<file path="src/rtl/in_ram_packer_pkg.sv">
// Shared constants and state encoding for the matrix input RAM feeder.
// Pure declarations: no logic, no latency, no flow control.
package matrix_pkg;

  localparam int DWIDTH = 160;
  localparam int AWIDTH = 6;
  localparam int WORDS  = 64;
  localparam int EWIDTH = 16;
  localparam int ELEMS  = DWIDTH / EWIDTH;
  localparam int KW     = $clog2(ELEMS);

  typedef enum logic [1:0] {
    IDLE  = 2'd0,
    FILL  = 2'd1,
    FLUSH = 2'd2
  } state_e;

endpackage

</file>
<file path="src/rtl/in_ram_packer_if.sv">
// Element stream in, RAM write port out; slave is the packer, master the producer/RAM side.
// Signal bundle only: no registers and no latency; s_ready is driven by the packer.
interface in_ram_packer_if;
  import matrix_pkg::*;

  logic              s_valid;
  logic              s_ready;
  logic [EWIDTH-1:0] s_data;
  logic              s_last;
  logic              ram_wen;
  logic [AWIDTH-1:0] ram_waddr;
  logic [DWIDTH-1:0] ram_wdat;

  modport slave (
    input  s_valid, s_data, s_last,
    output s_ready, ram_wen, ram_waddr, ram_wdat
  );

  modport master (
    output s_valid, s_data, s_last,
    input  s_ready, ram_wen, ram_waddr, ram_wdat
  );

endinterface

</file>
<file path="src/rtl/in_ram_packer.sv">
// Packs 16-bit elements ten per word into sequential RAM writes, 1 cycle handshake-to-write.
// s_ready is high only while filling; frame_done pulses one cycle after the final write.
module in_ram_packer
  import matrix_pkg::*;
(
  input  logic              clk,
  input  logic              rst_n,
  input  logic              start,
  in_ram_packer_if.slave    bus,
  output logic              busy,
  output logic              frame_done,
  output logic [AWIDTH:0]   words_written
);

  state_e            state_q, state_d;
  logic [KW-1:0]     k_q;
  logic [AWIDTH:0]   addr_q;
  logic [DWIDTH-1:0] pack_q;
  logic [DWIDTH-1:0] pack_merged;
  logic              ram_wen_q;
  logic [AWIDTH-1:0] ram_waddr_q;
  logic [DWIDTH-1:0] ram_wdat_q;
  logic              frame_done_q;

  logic accept;
  logic word_done;
  logic frame_end;

  assign bus.s_ready   = (state_q == FILL);
  assign bus.ram_wen   = ram_wen_q;
  assign bus.ram_waddr = ram_waddr_q;
  assign bus.ram_wdat  = ram_wdat_q;
  assign busy          = (state_q != IDLE);
  assign frame_done    = frame_done_q;
  // The address counter doubles as the word count: both clear on start and step per write.
  assign words_written = addr_q;

  assign accept    = bus.s_valid && bus.s_ready;
  assign word_done = accept && ((k_q == KW'(ELEMS - 1)) || bus.s_last);
  assign frame_end = word_done && (bus.s_last || (addr_q == (AWIDTH + 1)'(WORDS - 1)));

  always_comb begin
    pack_merged = pack_q;
    pack_merged[int'(k_q) * EWIDTH +: EWIDTH] = bus.s_data;
  end

  always_comb begin
    state_d = state_q;
    case (state_q)
      IDLE:    if (start) state_d = FILL;
      FILL:    if (frame_end) state_d = FLUSH;
      FLUSH:   state_d = IDLE;
      default: state_d = IDLE;
    endcase
  end

  always_ff @(posedge clk or negedge rst_n) begin
    if (!rst_n) begin
      state_q <= IDLE;
    end else begin
      state_q <= state_d;
    end
  end

  always_ff @(posedge clk or negedge rst_n) begin
    if (!rst_n) begin
      k_q          <= '0;
      addr_q       <= '0;
      pack_q       <= '0;
      ram_wen_q    <= 1'b0;
      ram_waddr_q  <= '0;
      ram_wdat_q   <= '0;
      frame_done_q <= 1'b0;
    end else begin
      ram_wen_q    <= 1'b0;
      frame_done_q <= (state_q == FLUSH);
      if (state_q == IDLE && start) begin
        k_q    <= '0;
        addr_q <= '0;
        pack_q <= '0;
      end else if (word_done) begin
        // Unused slots stay zero because pack_q is cleared after every write.
        ram_wen_q   <= 1'b1;
        ram_waddr_q <= addr_q[AWIDTH-1:0];
        ram_wdat_q  <= pack_merged;
        addr_q      <= addr_q + (AWIDTH + 1)'(1);
        k_q         <= '0;
        pack_q      <= '0;
      end else if (accept) begin
        pack_q <= pack_merged;
        k_q    <= k_q + KW'(1);
      end
    end
  end

endmodule

</file>
<file path="src/flat_wrapper.sv">
// flat-port wrapper written by rule: the top's interface ports become plain ports
module in_ram_packer_flat import matrix_pkg::*;
  (clk, rst_n, start, busy, frame_done, words_written, bus_s_valid, bus_s_data, bus_s_last, bus_s_ready, bus_ram_wen, bus_ram_waddr, bus_ram_wdat);
  in_ram_packer_if bus_i ();
  input  logic clk;
  input  logic rst_n;
  input  logic start;
  output logic busy;
  output logic frame_done;
  output logic [AWIDTH:0] words_written;
  input wire logic [$bits(bus_i.s_valid)-1:0] bus_s_valid;
  input wire logic [$bits(bus_i.s_data)-1:0] bus_s_data;
  input wire logic [$bits(bus_i.s_last)-1:0] bus_s_last;
  output wire logic [$bits(bus_i.s_ready)-1:0] bus_s_ready;
  output wire logic [$bits(bus_i.ram_wen)-1:0] bus_ram_wen;
  output wire logic [$bits(bus_i.ram_waddr)-1:0] bus_ram_waddr;
  output wire logic [$bits(bus_i.ram_wdat)-1:0] bus_ram_wdat;
  assign bus_i.s_valid = bus_s_valid;
  assign bus_i.s_data = bus_s_data;
  assign bus_i.s_last = bus_s_last;
  assign bus_s_ready = bus_i.s_ready;
  assign bus_ram_wen = bus_i.ram_wen;
  assign bus_ram_waddr = bus_i.ram_waddr;
  assign bus_ram_wdat = bus_i.ram_wdat;
  in_ram_packer u_core (.clk(clk), .rst_n(rst_n), .start(start), .bus(bus_i), .busy(busy), .frame_done(frame_done), .words_written(words_written));
endmodule
</file>
<file path="config.mk">
export PLATFORM = ihp-sg13g2
export DESIGN_NAME = in_ram_packer_flat
export DESIGN_NICKNAME = d
export VERILOG_FILES = /design/src/rtl/in_ram_packer_pkg.sv /design/src/rtl/in_ram_packer_if.sv /design/src/rtl/in_ram_packer.sv /design/src/flat_wrapper.sv
export SDC_FILE = /design/constraint.sdc
export NUM_CORES = 1
export LEC_CHECK = 0
export ABC_CLOCK_PERIOD_IN_PS = 1500
export BUFFER_PORTS_ARGS = -buffer_cell sg13g2_buf_4
export CAP_MARGIN = 20
export CORE_ASPECT_RATIO = 1.1
export CORE_MARGIN = 24
export CORE_UTILIZATION = 25
export CTS_BUF_LIST = sg13g2_buf_8
export DETAILED_ROUTE_END_ITERATION = 10
export GPL_TIMING_DRIVEN = 0
export RECOVER_POWER = 25
export SLEW_MARGIN = 20
export SYNTH_ARGS = -nofsm -noshare
export SYNTH_HDL_FRONTEND = slang
export SYNTH_SLANG_ARGS = --single-unit
export TNS_END_PERCENT = 5
</file>
<file path="constraint.sdc">
create_clock -name clk -period 1.5 [get_ports clk]
set_input_delay 0.075 -clock clk [delete_from_list [all_inputs] [get_ports clk]]
set_output_delay 0.075 -clock clk [all_outputs]
set_load 0.01 [all_outputs]
</file>
Word level (Yosys, flattened, before mapping). Cells that the tools add are included.

Input port bits: 21. Output and inout bits: 177. Flip-flop bits (word level): 341.

Bitwise logic cells: 1. Reduce and logical (&&, ||, !) cells: 12. Shifts and indexed selects: 2. Mux-type cells: 14. Add/subtract/negate cells: 3. Eq/ne operators: 6.

Operators by type and width (count): 2-to-1 mux 160 bit (3); bitwise mux 160 bit (1); variable shift 16 x 33 -> 160 bit, first input constant (1); indexed part select 16 x 33 -> 160 bit (1); negator 8 -> 33 bit (1); 2-to-1 mux 7 bit (2); 2-to-1 mux 4 bit (3); adder 7 x 1 -> 7 bit, second input constant (1); == test 7 x 6 -> 1 bit, second input constant (1); adder 4 x 1 -> 4 bit, second input constant (1); == test 4 bit, second input constant (1); logical AND 1 bit (4); 2-to-1 mux 2 bit (2); inequality test 2 bit, second input constant (2); case mux 2 bit (2 select lines) (1); AND reduction 2 bit (2); nonzero test 2 bit (2); nonzero test 3 bit (1); == test 2 x 1 -> 1 bit, second input constant (1); == test 2 bit, second input constant (1); logical NOT 2 bit (1); logical OR 1 bit (2); 2-to-1 mux 1 bit (2); inverter 1 bit (1).

Depth between registers and ports, before layout. Gate-level depths: netlist of run 1.

Word-level depth: 6. Gate-level depth with buffers: 10. Gate-level depth less buffers: 6.

Least setup slack after synthesis of run 1. No wires, ideal clock.

Kind: reg-to-reg. From: register u_core.state_q[0]. To: register u_core.pack_q[110]. Clock period less this slack: 1.205 ns. Path buffers: 5. Setup slack: 0.295 ns. Cell stages (with the launch flop): 11. Arrival: 1.088 ns. Cells stage by stage: dfrbpq_1 nand3b_1 buf_4 nand2b_1 buf_4 nor2_2 buf_8 a21o_1 buf_2 buf_8 a21o_1.

Cells in the longest elaborated chain, start to end: 5. Elaborated cells on any way between the ends: 8.

Ends and longest elaborated chain: start, declared (RTL line in_ram_packer.sv:15) `state_e state_q, state_d;`; start signal, assigned (RTL line in_ram_packer.sv:61) `state_q <= state_d;`; == test 2 x 1 -> 1 bit (RTL line in_ram_packer.sv:29) `assign bus.s_ready = (state_q == FILL);`; logical AND 1 bit (RTL line in_ram_packer.sv:38) `assign accept = bus.s_valid && bus.s_ready;`; logical AND 1 bit (RTL line in_ram_packer.sv:39) `assign word_done = accept && ((k_q == KW'(ELEMS - 1)) || bus.s_last);`; 2-to-1 mux 160 bit (RTL line in_ram_packer.sv:81) `end else if (word_done) begin`; 2-to-1 mux 160 bit (RTL line in_ram_packer.sv:77) `if (state_q == IDLE && start) begin`; end signal, assigned (RTL line in_ram_packer.sv:90) `pack_q <= pack_merged;`; end, declared (RTL line in_ram_packer.sv:18) `logic [DWIDTH-1:0] pack_q;`.

Several ways; a longest one is shown, not always the timed one. A chain may end at the register's enable or synchronous reset.

Final worst setup path of run 1.
From: register u_core.k_q[2]. To: register u_core.ram_wdat_q[12], in the netlist u_core.bus.ram_wdat[12].

Cells in the longest elaborated chain, start to end: 4. Elaborated cells on any way between the ends: 8.

Ends and longest elaborated chain: start, declared (RTL line in_ram_packer.sv:16) `logic [KW-1:0] k_q;`; start signal, assigned (RTL line in_ram_packer.sv:91) `k_q <= k_q + KW'(1);`; parallel branches: the longest is 4 deep, another holds negator 8 -> 33 bit; end signal, assigned (RTL line in_ram_packer.sv:85) `ram_wdat_q <= pack_merged;`; end, declared (RTL line in_ram_packer.sv:22) `logic [DWIDTH-1:0] ram_wdat_q;`.

Several ways; the timed one is not identified.

==> impl_metrics.csv, run 1 <==
group,metric,value,unit
floorplanning,die_h,400.1,um
logic_synthesis,ys_ff_latch,341,
floorplanning,rows,92,
logic_synthesis,synthCells,1510,
critical_path,critPathArrivalTime,1.69,ns
timing,worst_slack,-0.01121,ns
cells_and_area,syn2layout_area_growth,24.21,%
floorplanning,taps,0,
hold_path,holdPathEnd,"u_core.pack_q[47]",
cells_and_area,nets,1994,
routing,drt-total-wl,81220,um
power_and_ir_drop,power,24.68,mW
critical_path,required,1.68,ns
routing,drt-vias-per-instance,6.567,
global_route,grt_pass1_wl,114100,um
critical_path,reg2reg_from,"u_core.k_q[2]",
run_status,status,"complete, but fails checks",
run_status,failed_checks,"setup timing",
floorplanning,core,0.1112,mm^2
timing,clock_skew,0.01563,ns
timing,finalCritPeriodShare,100.7,%
critical_path,crit_type,"flip-flop to flip-flop",
clock_network,cts.clk_slew.worst_paths,0.04,ns
floorplanning,dieArea,0.1473,mm^2
routing,drtAntennaViolNets,0,
logic_synthesis,seq_area_frac_synth,59.29,%
routing,first_pass_iters,5,
floorplanning,ios,198,
timing,rsz0062_at_grt,"true",
logic_synthesis,syn-cell-area,0.02818,mm^2
logic_synthesis,synth.top_cell.area_share,59.29,%
routing,wl_per_cell,41.08,um
timing,finalHoldViolations,0,
cells_and_area,design_area,0.03500,mm^2
power_and_ir_drop,vdd_ir_drop_max,11.47,mV
logic_synthesis,yosys_warnings,1,
routing,wl_metal4,4102,um
hold_path,hold_path.startpoint,"bus_s_data[15]",
placement,place_area,0.03189,mm^2
clock_network,tritoncts,"built",
power_and_ir_drop,power_density,705.3,mW/mm^2
cells_and_area,num_antenna_cells,0,
placement,place.gp.congestion,0.5324,
global_route,grt_overflow,0,
routing,dr_wl_metal3,37490,um
timing,max_freq,661.7,MHz
logic_synthesis,synth_flop_cell,"dfrbpq_1",
timing,relSlewSlack,83.59,%
routing,metal2_length,39610,um
timing,whs,0.04348,ns
critical_path,path_max_fanout,8,
timing,worstMarginPinSlew,0.4114,ns
clock_network,clock-root-buffer,"buf_8",
clock_network,insertion_delay,0.32,ns
routing,top_layer_used,"Metal5",
timing,setup_viol_count_final,11,
critical_path,cp-startpoint,"u_core.k_q[2]",
timing,fin_crit,1.511,ns
routing,vias,12980,
critical_path,end_kind,"flip-flop",
floorplanning,chipWidth,368.1,um
critical_path,startpoint_type,"flip-flop",
job,drv_cap,0,
floorplanning,start_util,25.35,%
global_route,grt.total_usage,7.058,%
placement,hpwlAfterDp,63950,um
logic_synthesis,mappedNetlistNets,1531,
placement,io_buffers,181,
logic_synthesis,synth.avg_cell_area,18.66,um^2
routing,drcViolationCount,0,
logic_synthesis,ys_types,34,
critical_path,regToRegSetupSlack,-0.01,ns
timing,drv_fanout,0,
power_and_ir_drop,p_leak,5007,nW
hold_path,hold-path-cell-count,3,
logic_synthesis,synth.largest_area_cell,"dfrbpq_1",
global_route,grt_pass1_vias,13030,
clock_network,clk_path_buf_depth,3,
cells_and_area,layout-drive-gt1-share,18.97,%
global_route,antenna_found_initial,0,
critical_path,ff2ff_path_depth,13,
clock_network,cts-htree-levels,3,
clock_network,numCtsBuffers,52,
global_route,grt_max_degree,9,
hold_path,hp-class,"input pin to flip-flop",
critical_path,reg2reg_to,"u_core.bus.ram_wdat[12]",
timing,finalMaxSlewViolations,0,
routing,dr.first_iter.drc_count,904,
clock_network,cts_sinks,341,
logic_synthesis,ys_top_cells_by_area,"dfrbpq_1 (59%), o21ai_1 (7.4%), mux2_1 (7.3%)",
## cells by family after synthesis
| group | Yosys count | share of synthesized area, % |
|---|---|---|
| AOI/OAI and AO/OA | 381 | 13.31 |
| xor gates and xnor gates | 7 | 0.3606 |
| buffers and inverters | 204 | 6.890 |
| DFF | 341 | 59.29 |
| muxes | 113 | 7.276 |
| and+or+nand+nor | 464 | 12.87 |
## flip-flops by register name, indices dropped and copies added (netlist names)
register / cells
u_core.bus.ram_waddr: 6
u_core.bus.ram_wdat: 160
u_core.bus.ram_wen: 1
u_core.frame_done: 1
u_core.k_q: 4
u_core.pack_q: 160
u_core.state_q: 2
u_core.words_written: 7
## layout make-up
cell class	instances	area [um^2]
fillers	7150	76170
flip-flops and latches	341	16710
multi-input cells	965	9642
repair buffers	413	4953
plain buffers	115	1858
clock buffers	58	1368
inverters	85	468.1
## worst max-delay path by stage
stage / end / slack (ns) / depth (start not counted)
final: u_core.bus.ram_wdat[12] / -0.01 / 13
after global routing: u_core.bus.ram_wdat[20] / -0.07 / 12
after CTS: u_core.bus.ram_wdat[131] / -0.03 / 18
after detailed placement: u_core.bus.ram_wdat[67] / -1.06 / 14
after global placement: u_core.bus.ram_wdat[92] / -1.17 / 1
after floorplan: u_core.pack_q[110] / 0.30 / 10
## synth_stat cells, types with 3 or more instances
library cell	instances
nand2_1	252
buf_4	19
a21o_1	66
a21oi_2	4
nor2_2	6
buf_1	40
o21ai_1	231
dfrbpq_1	341
and2_1	38
nor3_2	5
mux2_1	113
buf_8	25
and3_1	3
xor2_1	3
xnor2_1	4
nor3_1	3
nand3_1	8
nand2b_1	5
nor2b_1	5
a21oi_1	61
buf_2	35
nor2_1	125
inv_1	84
a22oi_1	19
## placed cells by master (no fill, tap or decap), drive strengths merged, types with 6 or more instances in the layout
cell type and instances:
buf 577, dfrbpq 341, nand2 254, o21ai 231, nor2 131, mux2 113
inv 85, a21o 66, a21oi 65, and2 38, a22oi 19, nand3 8
nor3 8, nor2b 7, dlygate4sd2 6, nand2b 6
## critical path, stage by stage, from the launching register on
cell      delay, ns
dfrbpq_1       0.18
buf_8          0.08
buf_16         0.07
nand2b_2       0.11
o21ai_1        0.10
buf_4          0.12
nand2_2        0.09
buf_8          0.10
buf_16         0.08
buf_16         0.08
buf_16         0.09
buf_16         0.08
buf_16         0.07
o21ai_1        0.10
## report_power, final
| part | switching [mW] | internal [mW] |
|---|---|---|
| Sequential | 0.337 | 13.6 |
| Clock | 2.37 | 2.85 |
| Combinational | 2.96 | 2.57 |
## stage by stage
step	utilization (%)	TNS (ns)	setup slack, ns	instances
finish	31.48	-0.06111	-0.01121	1977
global route	31.48	-4.183	-0.06862	1977
CTS	31.04	-0.5906	-0.03492	1942
detailed placement	28.68	-145.95	-1.056	1840
global placement	27.71	-320.00	-1.165	1691
floorplan	-	0	0.2955	1510
## per-layer routing
| metal | vias up | GRT usage (%) |
|---|---|---|
| Metal1 | 6242 | - |
| Metal2 | 6309 | 16.87 |
| Metal3 | 419 | 11.45 |
| Metal4 | 12 | 0.4959 |
| Metal5 | - | 0 |
## repair_timing
| action | in CTS | in global routing |
|---|---|---|
| setup buffers | 42 | 41 |
| setup endpoints to repair | 317 | 259 |
| gates resized for setup | 149 | 105 |
| hold buffers | 3 | 0 |
| pin swaps | 42 | 54 |
| hold endpoints to repair | 3 | 0 |
(Power assumes the default switching activity.)
==> run 2, diff against run 1 <==
Settings changed: ABC_CLOCK_PERIOD_IN_PS 1500 to 1800, CTS_CLUSTER_SIZE from default to 7.
Clock period 1.5 ns to 1.8 ns, I/O delays scaled along.
==> impl_metrics.csv, run 2 (synthesis gave the netlist of run 1 again) <==
group,metric,value,unit
timing,drv_fanout,0,
power_and_ir_drop,vdd_ir_drop_max,10.26,mV
placement,io_buffers,181,
cells_and_area,multi_input_area,0.009546,mm^2
critical_path,required,2.00,ns
critical_path,critPathArrivalTime,1.94,ns
routing,dr.first_iter.drc_count,775,
cells_and_area,layout-drive-gt1-share,14.77,%
cells_and_area,design_area,0.03325,mm^2
global_route,grt_max_degree,9,
timing,tns,0,ns
timing,fin_crit,1.746,ns
routing,drt-total-wl,79700,um
clock_network,insertion_delay,0.34,ns
placement,hpwlAfterDp,63950,um
floorplanning,die_h,400.1,um
floorplanning,start_util,25.35,%
routing,drt-vias-per-instance,6.527,
timing,relSlewSlack,84.03,%
cells_and_area,ff_latch_area,0.01671,mm^2
critical_path,crit_type,"flip-flop to flip-flop",
timing,max_freq,572.7,MHz
routing,wl_per_cell,41.02,um
power_and_ir_drop,p_leak,5059,nW
clock_network,clock-root-buffer,"buf_8",
routing,first_pass_iters,5,
floorplanning,core,0.1112,mm^2
power_and_ir_drop,power,20.01,mW
timing,finalCritPeriodShare,97.00,%
clock_network,tritoncts,"built",
cells_and_area,mostFrequentLayoutCells,"dfrbpq_1 (340), buf_1 (282), nand2_1 (249), o21ai_1 (231), nor2_1 (125)",
placement,place.gp.congestion,0.5324,
routing,drtAntennaViolNets,0,
routing,vias,12680,
floorplanning,taps,0,
global_route,antenna_found_initial,0,
cells_and_area,syn2layout_area_growth,18.01,%
critical_path,path_max_fanout,8,
timing,finalHoldViolations,0,
cells_and_area,num_antenna_cells,0,
clock_network,clk_path_buf_depth,3,
cells_and_area,nets,1958,
timing,clock_skew,0.01700,ns
global_route,grt.total_usage,6.925,%
floorplanning,dieArea,0.1473,mm^2
timing,finalMaxSlewViolations,0,
floorplanning,rows,92,
hold_path,hp-class,"input pin to flip-flop",
clock_network,cts.clk_slew.worst_paths,0.03,ns
global_route,grt_pass1_wl,111900,um
timing,rsz0062_at_grt,"true",
cells_and_area,layout_commonest_cell,"dfrbpq_1",
routing,drcViolationCount,0,
floorplanning,ios,198,
critical_path,startpoint_type,"flip-flop",
timing,setup_viol_count_final,0,
run_status,status,"complete, no violations",
job,drv_cap,0,
placement,place_area,0.03189,mm^2
floorplanning,chipWidth,368.1,um
global_route,grt_pass1_vias,12830,
critical_path,end_kind,"flip-flop",
clock_network,cts_sinks,341,
global_route,grt_overflow,0,
timing,worstMarginPinSlew,0.4003,ns
cells_and_area,fill_cells,7321,
clock_network,numCtsBuffers,58,
clock_network,cts-htree-levels,3,
power_and_ir_drop,power_density,601.7,mW/mm^2
run 2: cell types whose count changed in the layout (fill, tap and decap cells not counted), sizes merged:
cell,delta
buf,-35
inv,+1
run 2: per-layer routing:
layer / vias up / global-route usage [%] / routed length (um)
Metal4: 8 / 0.3210 / 3777
Metal5: - / 0 / 58
Metal2: 6120 / 16.52 / 38850
Metal1: 6145 / - / -
Metal3: 409 / 11.39 / 37020
run 2: final cells by class:
type	instances	share of cell area, %
Sequential cell	341	50.24
Clock buffer	65	4.611
Inverter	85	1.408
Multi-Input combinational cell	965	28.71
Timing Repair Buffer	367	10.56
Clock inverter	1	0.02183
Buffer	119	4.447
run 2: final timing paths:
check | from | endpoint | slack (ns) | cells past startpoint
setup reg to reg | u_core.k_q[2] | u_core.bus.ram_wdat[102] | 0.05 | 10
hold / removal | bus_s_data[15] | u_core.pack_q[47] | 0.05 | 3
hold reg to reg | u_core.pack_q[159] | u_core.pack_q[159] | 0.27 | 1
min in group asynchronous | rst_n | u_core.bus.ram_wdat[120] | 0.42 | 3
max in group asynchronous | rst_n | u_core.pack_q[152] | 0.44 | 6
setup / recovery | u_core.k_q[2] | u_core.bus.ram_wdat[102] | 0.05 | 10
run 2: critical path: stages (launching register included):
cell and delay, ns:
dfrbpq_1 0.19, buf_8 0.08, buf_2 0.12, nor2b_1 0.12, buf_2 0.11, and2_1 0.10
buf_2 0.14, buf_2 0.14, buf_1 0.24, mux2_1 0.26, mux2_1 0.12
run 2: timing repair:
item / CTS / global route
setup buffers: 5 / 29
hold buffers: 3 / 0
setup endpoints to repair: 217 / 179
resized for setup: 34 / 29
endpoints found under the hold margin: 3 / 0
pin swaps: 4 / 8
run 2: power breakdown:
group	internal (mW)	switching, mW
sequential	11.3	0.276
clock	2.65	2.04
combinational	1.42	2.28
run 2: per-stage QoR:
| step | util (%) | std cells | worst slack [ns] | hold WS, ns |
|---|---|---|---|---|
| 2_1_floorplan | - | 1510 | 0.5955 | 0.1870 |
| 3_3_place_gp | 27.71 | 1691 | -0.8803 | 0.2639 |
| 3_5_place_dp | 28.68 | 1840 | -0.7564 | 0.2655 |
| 4_1_cts | 30.24 | 1914 | 0.003980 | 0.01995 |
| 5_1_grt | 29.91 | 1943 | -0.01789 | 0.04333 |
| 6_report | 29.91 | 1943 | 0.05394 | 0.04634 |
==> run 3, diff against run 2 <==
Settings changed: REMOVE_ABC_BUFFERS from default to 1.
==> impl_metrics.csv, run 3 (synthesis gave the netlist of run 1 again) <==
group,metric,value,unit
timing,drv_fanout,0,
critical_path,reg2reg_from,"u_core.k_q[3]",
hold_path,holdPathEnd,"u_core.k_q[1]",
global_route,grt_overflow,0,
power_and_ir_drop,vdd_ir_drop_max,8.093,mV
critical_path,critPathArrivalTime,1.94,ns
placement,place.gp.congestion,0.5325,
clock_network,cts-htree-levels,3,
critical_path,worstPathCellList,"nor2b_2 > nand2_2 > buf_2 > buf_2 > a21oi_2 > buf_8 > buf_4 > o21ai_1",
run_status,status,"complete, no violations",
job,drv_cap,0,
timing,finalHoldViolations,0,
clock_network,tritoncts,"built",
cells_and_area,fill_cells,7344,
critical_path,critPathMostFrequentCell,"buf_2",
routing,drt-total-wl,84810,um
power_and_ir_drop,power_density,610.2,mW/mm^2
critical_path,ff2ff_path_depth,8,
floorplanning,core,0.1112,mm^2
routing,dr.first_iter.drc_count,583,
power_and_ir_drop,p_leak,5050,nW
critical_path,required,2.01,ns
timing,relSlewSlack,80.28,%
critical_path,cpPeakStageDelay,0.25,ns
global_route,grt_max_degree,9,
placement,io_buffers,197,
global_route,grt_pass1_wl,117600,um
cells_and_area,layout_commonest_cell,"dfrbpq_1",
clock_network,clk_path_buf_depth,3,
hold_path,hp-class,"input pin to flip-flop",
timing,worstMarginPinSlew,0.4945,ns
clock_network,cts.clk_slew.worst_paths,0.04,ns
clock_network,cts_sinks,341,
cells_and_area,num_antenna_cells,0,
timing,rsz0062_at_grt,"true",
global_route,grt.total_usage,7.388,%
cells_and_area,final_cells,1918,
floorplanning,start_util,25.35,%
floorplanning,die_h,400.1,um
floorplanning,taps,0,
critical_path,end_kind,"flip-flop",
placement,hpwlAfterDp,67260,um
timing,setup_viol_count_final,0,
floorplanning,rows,92,
critical_path,regToRegSetupSlack,0.07,ns
global_route,antenna_found_initial,2,
floorplanning,dieArea,0.1473,mm^2
floorplanning,chipWidth,368.1,um
timing,finalMaxSlewViolations,0,
global_route,grt_pass1_vias,12920,
hold_path,hold-path-cell-count,4,
critical_path,crit_type,"flip-flop to flip-flop",
placement,dp_cells,1795,
cells_and_area,layout-drive-gt1-share,15.28,%
routing,drt-vias-per-instance,6.413,
hold_path,hold_path.startpoint,"bus_s_last",
routing,wl_per_cell,44.22,um
floorplanning,ios,198,
timing,fin_crit,1.733,ns
cells_and_area,syn2layout_area_growth,18.11,%
routing,drtAntennaViolNets,0,
critical_path,reg2reg_to,"u_core.pack_q[140]",
power_and_ir_drop,power,20.31,mW
routing,vias,12300,
timing,tns,0,ns
timing,whs,0.04324,ns
clock_network,insertion_delay,0.34,ns
timing,max_freq,576.9,MHz
clock_network,numCtsBuffers,58,
cells_and_area,nets,1932,
critical_path,startpoint_type,"flip-flop",
critical_path,cpMaxStageDelayCell,"dfrbpq_2",
timing,clock_skew,0.02138,ns
clock_network,clock-root-buffer,"buf_8",
timing,finalCritPeriodShare,96.30,%
critical_path,path_max_fanout,8,
routing,drcViolationCount,0,
cells_and_area,mostFrequentLayoutCells,"dfrbpq_1 (337), nand2_1 (248), buf_1 (236), o21ai_1 (231), buf_4 (126)",
routing,first_pass_iters,5,
==> run 3: changes by cell type in the layout (fill, tap and decap cells not counted), sizes merged <==
cell         previous run  this run
buf                   542       489
dlygate4sd2             6        23
inv                    86        87
dlygate4sd3             3        13
==> run 3: worst max path at each step <==
| stage | startpoint | depth (start not counted) | slack, ns | end |
|---|---|---|---|---|
| after floorplan | u_core.k_q[0] | 6 | -1.79 | u_core.pack_q[144] |
| after global routing | u_core.state_q[1] | 11 | -0.02 | u_core.pack_q[124] |
| final | u_core.k_q[3] | 8 | 0.07 | u_core.pack_q[140] |
| after detailed placement | u_core.state_q[0] | 11 | -1.70 | u_core.pack_q[108] |
| after CTS | u_core.k_q[0] | 8 | -0.008 | u_core.bus.ram_wdat[30] |
| after global placement | u_core.k_q[0] | 6 | -3.62 | u_core.pack_q[148] |
==> run 3: routing by layer <==
layer / vias up / wire [um] / global-route usage, %
Metal5: - / 129 / 0.02984
Metal4: 5 / 1666 / 0.09459
Metal3: 236 / 39370 / 12.31
Metal2: 5978 / 43640 / 17.63
Metal1: 6081 / - / -
==> run 3: cell type report <==
cell class / count / area (um^2) / area share [%]
Sequential cell: 341 / 16710 / 50.22
Multi-Input combinational cell: 965 / 9580 / 28.78
Timing Repair Buffer: 460 / 4970 / 14.93
Clock buffer: 65 / 1533 / 4.607
Inverter: 85 / 475.4 / 1.428
Clock inverter: 2 / 10.89 / 0.03271
==> run 3: power by group <==
part           total, mW  switching [mW]  internal (mW)
registers           11.6           0.245           11.3
logic               3.99            2.57           1.42
clock network       4.74            2.09           2.65
==> run 3: per-stage QoR <==
step	setup slack [ns]	area, um^2	util, %
floorplan	-1.793	26700	-
global placement	-3.620	29560	26.59
detailed placement	-1.700	31070	27.94
CTS	-0.008168	33620	30.24
global route	-0.01950	33280	29.94
finish	0.06662	33280	29.94
==> run 3: what timing repair did <==
action | CTS | global route
hold buffers | 13 | 0
gates cloned | 0 | 0
setup endpoints to repair | 333 | 209
pin swaps | 18 | 9
setup buffers | 46 | 5
gates resized for setup | 137 | 57
endpoints found under the hold margin | 61 | 0
==> run 3: critical path, delay by kind of cell (launching register included) <==
family,cells,cell delay [ns]
AO/OA/AOI/OAI,2,0.29
AND/OR/NAND/NOR,2,0.30
flip-flops,1,0.25
buffers and inverters,4,0.76
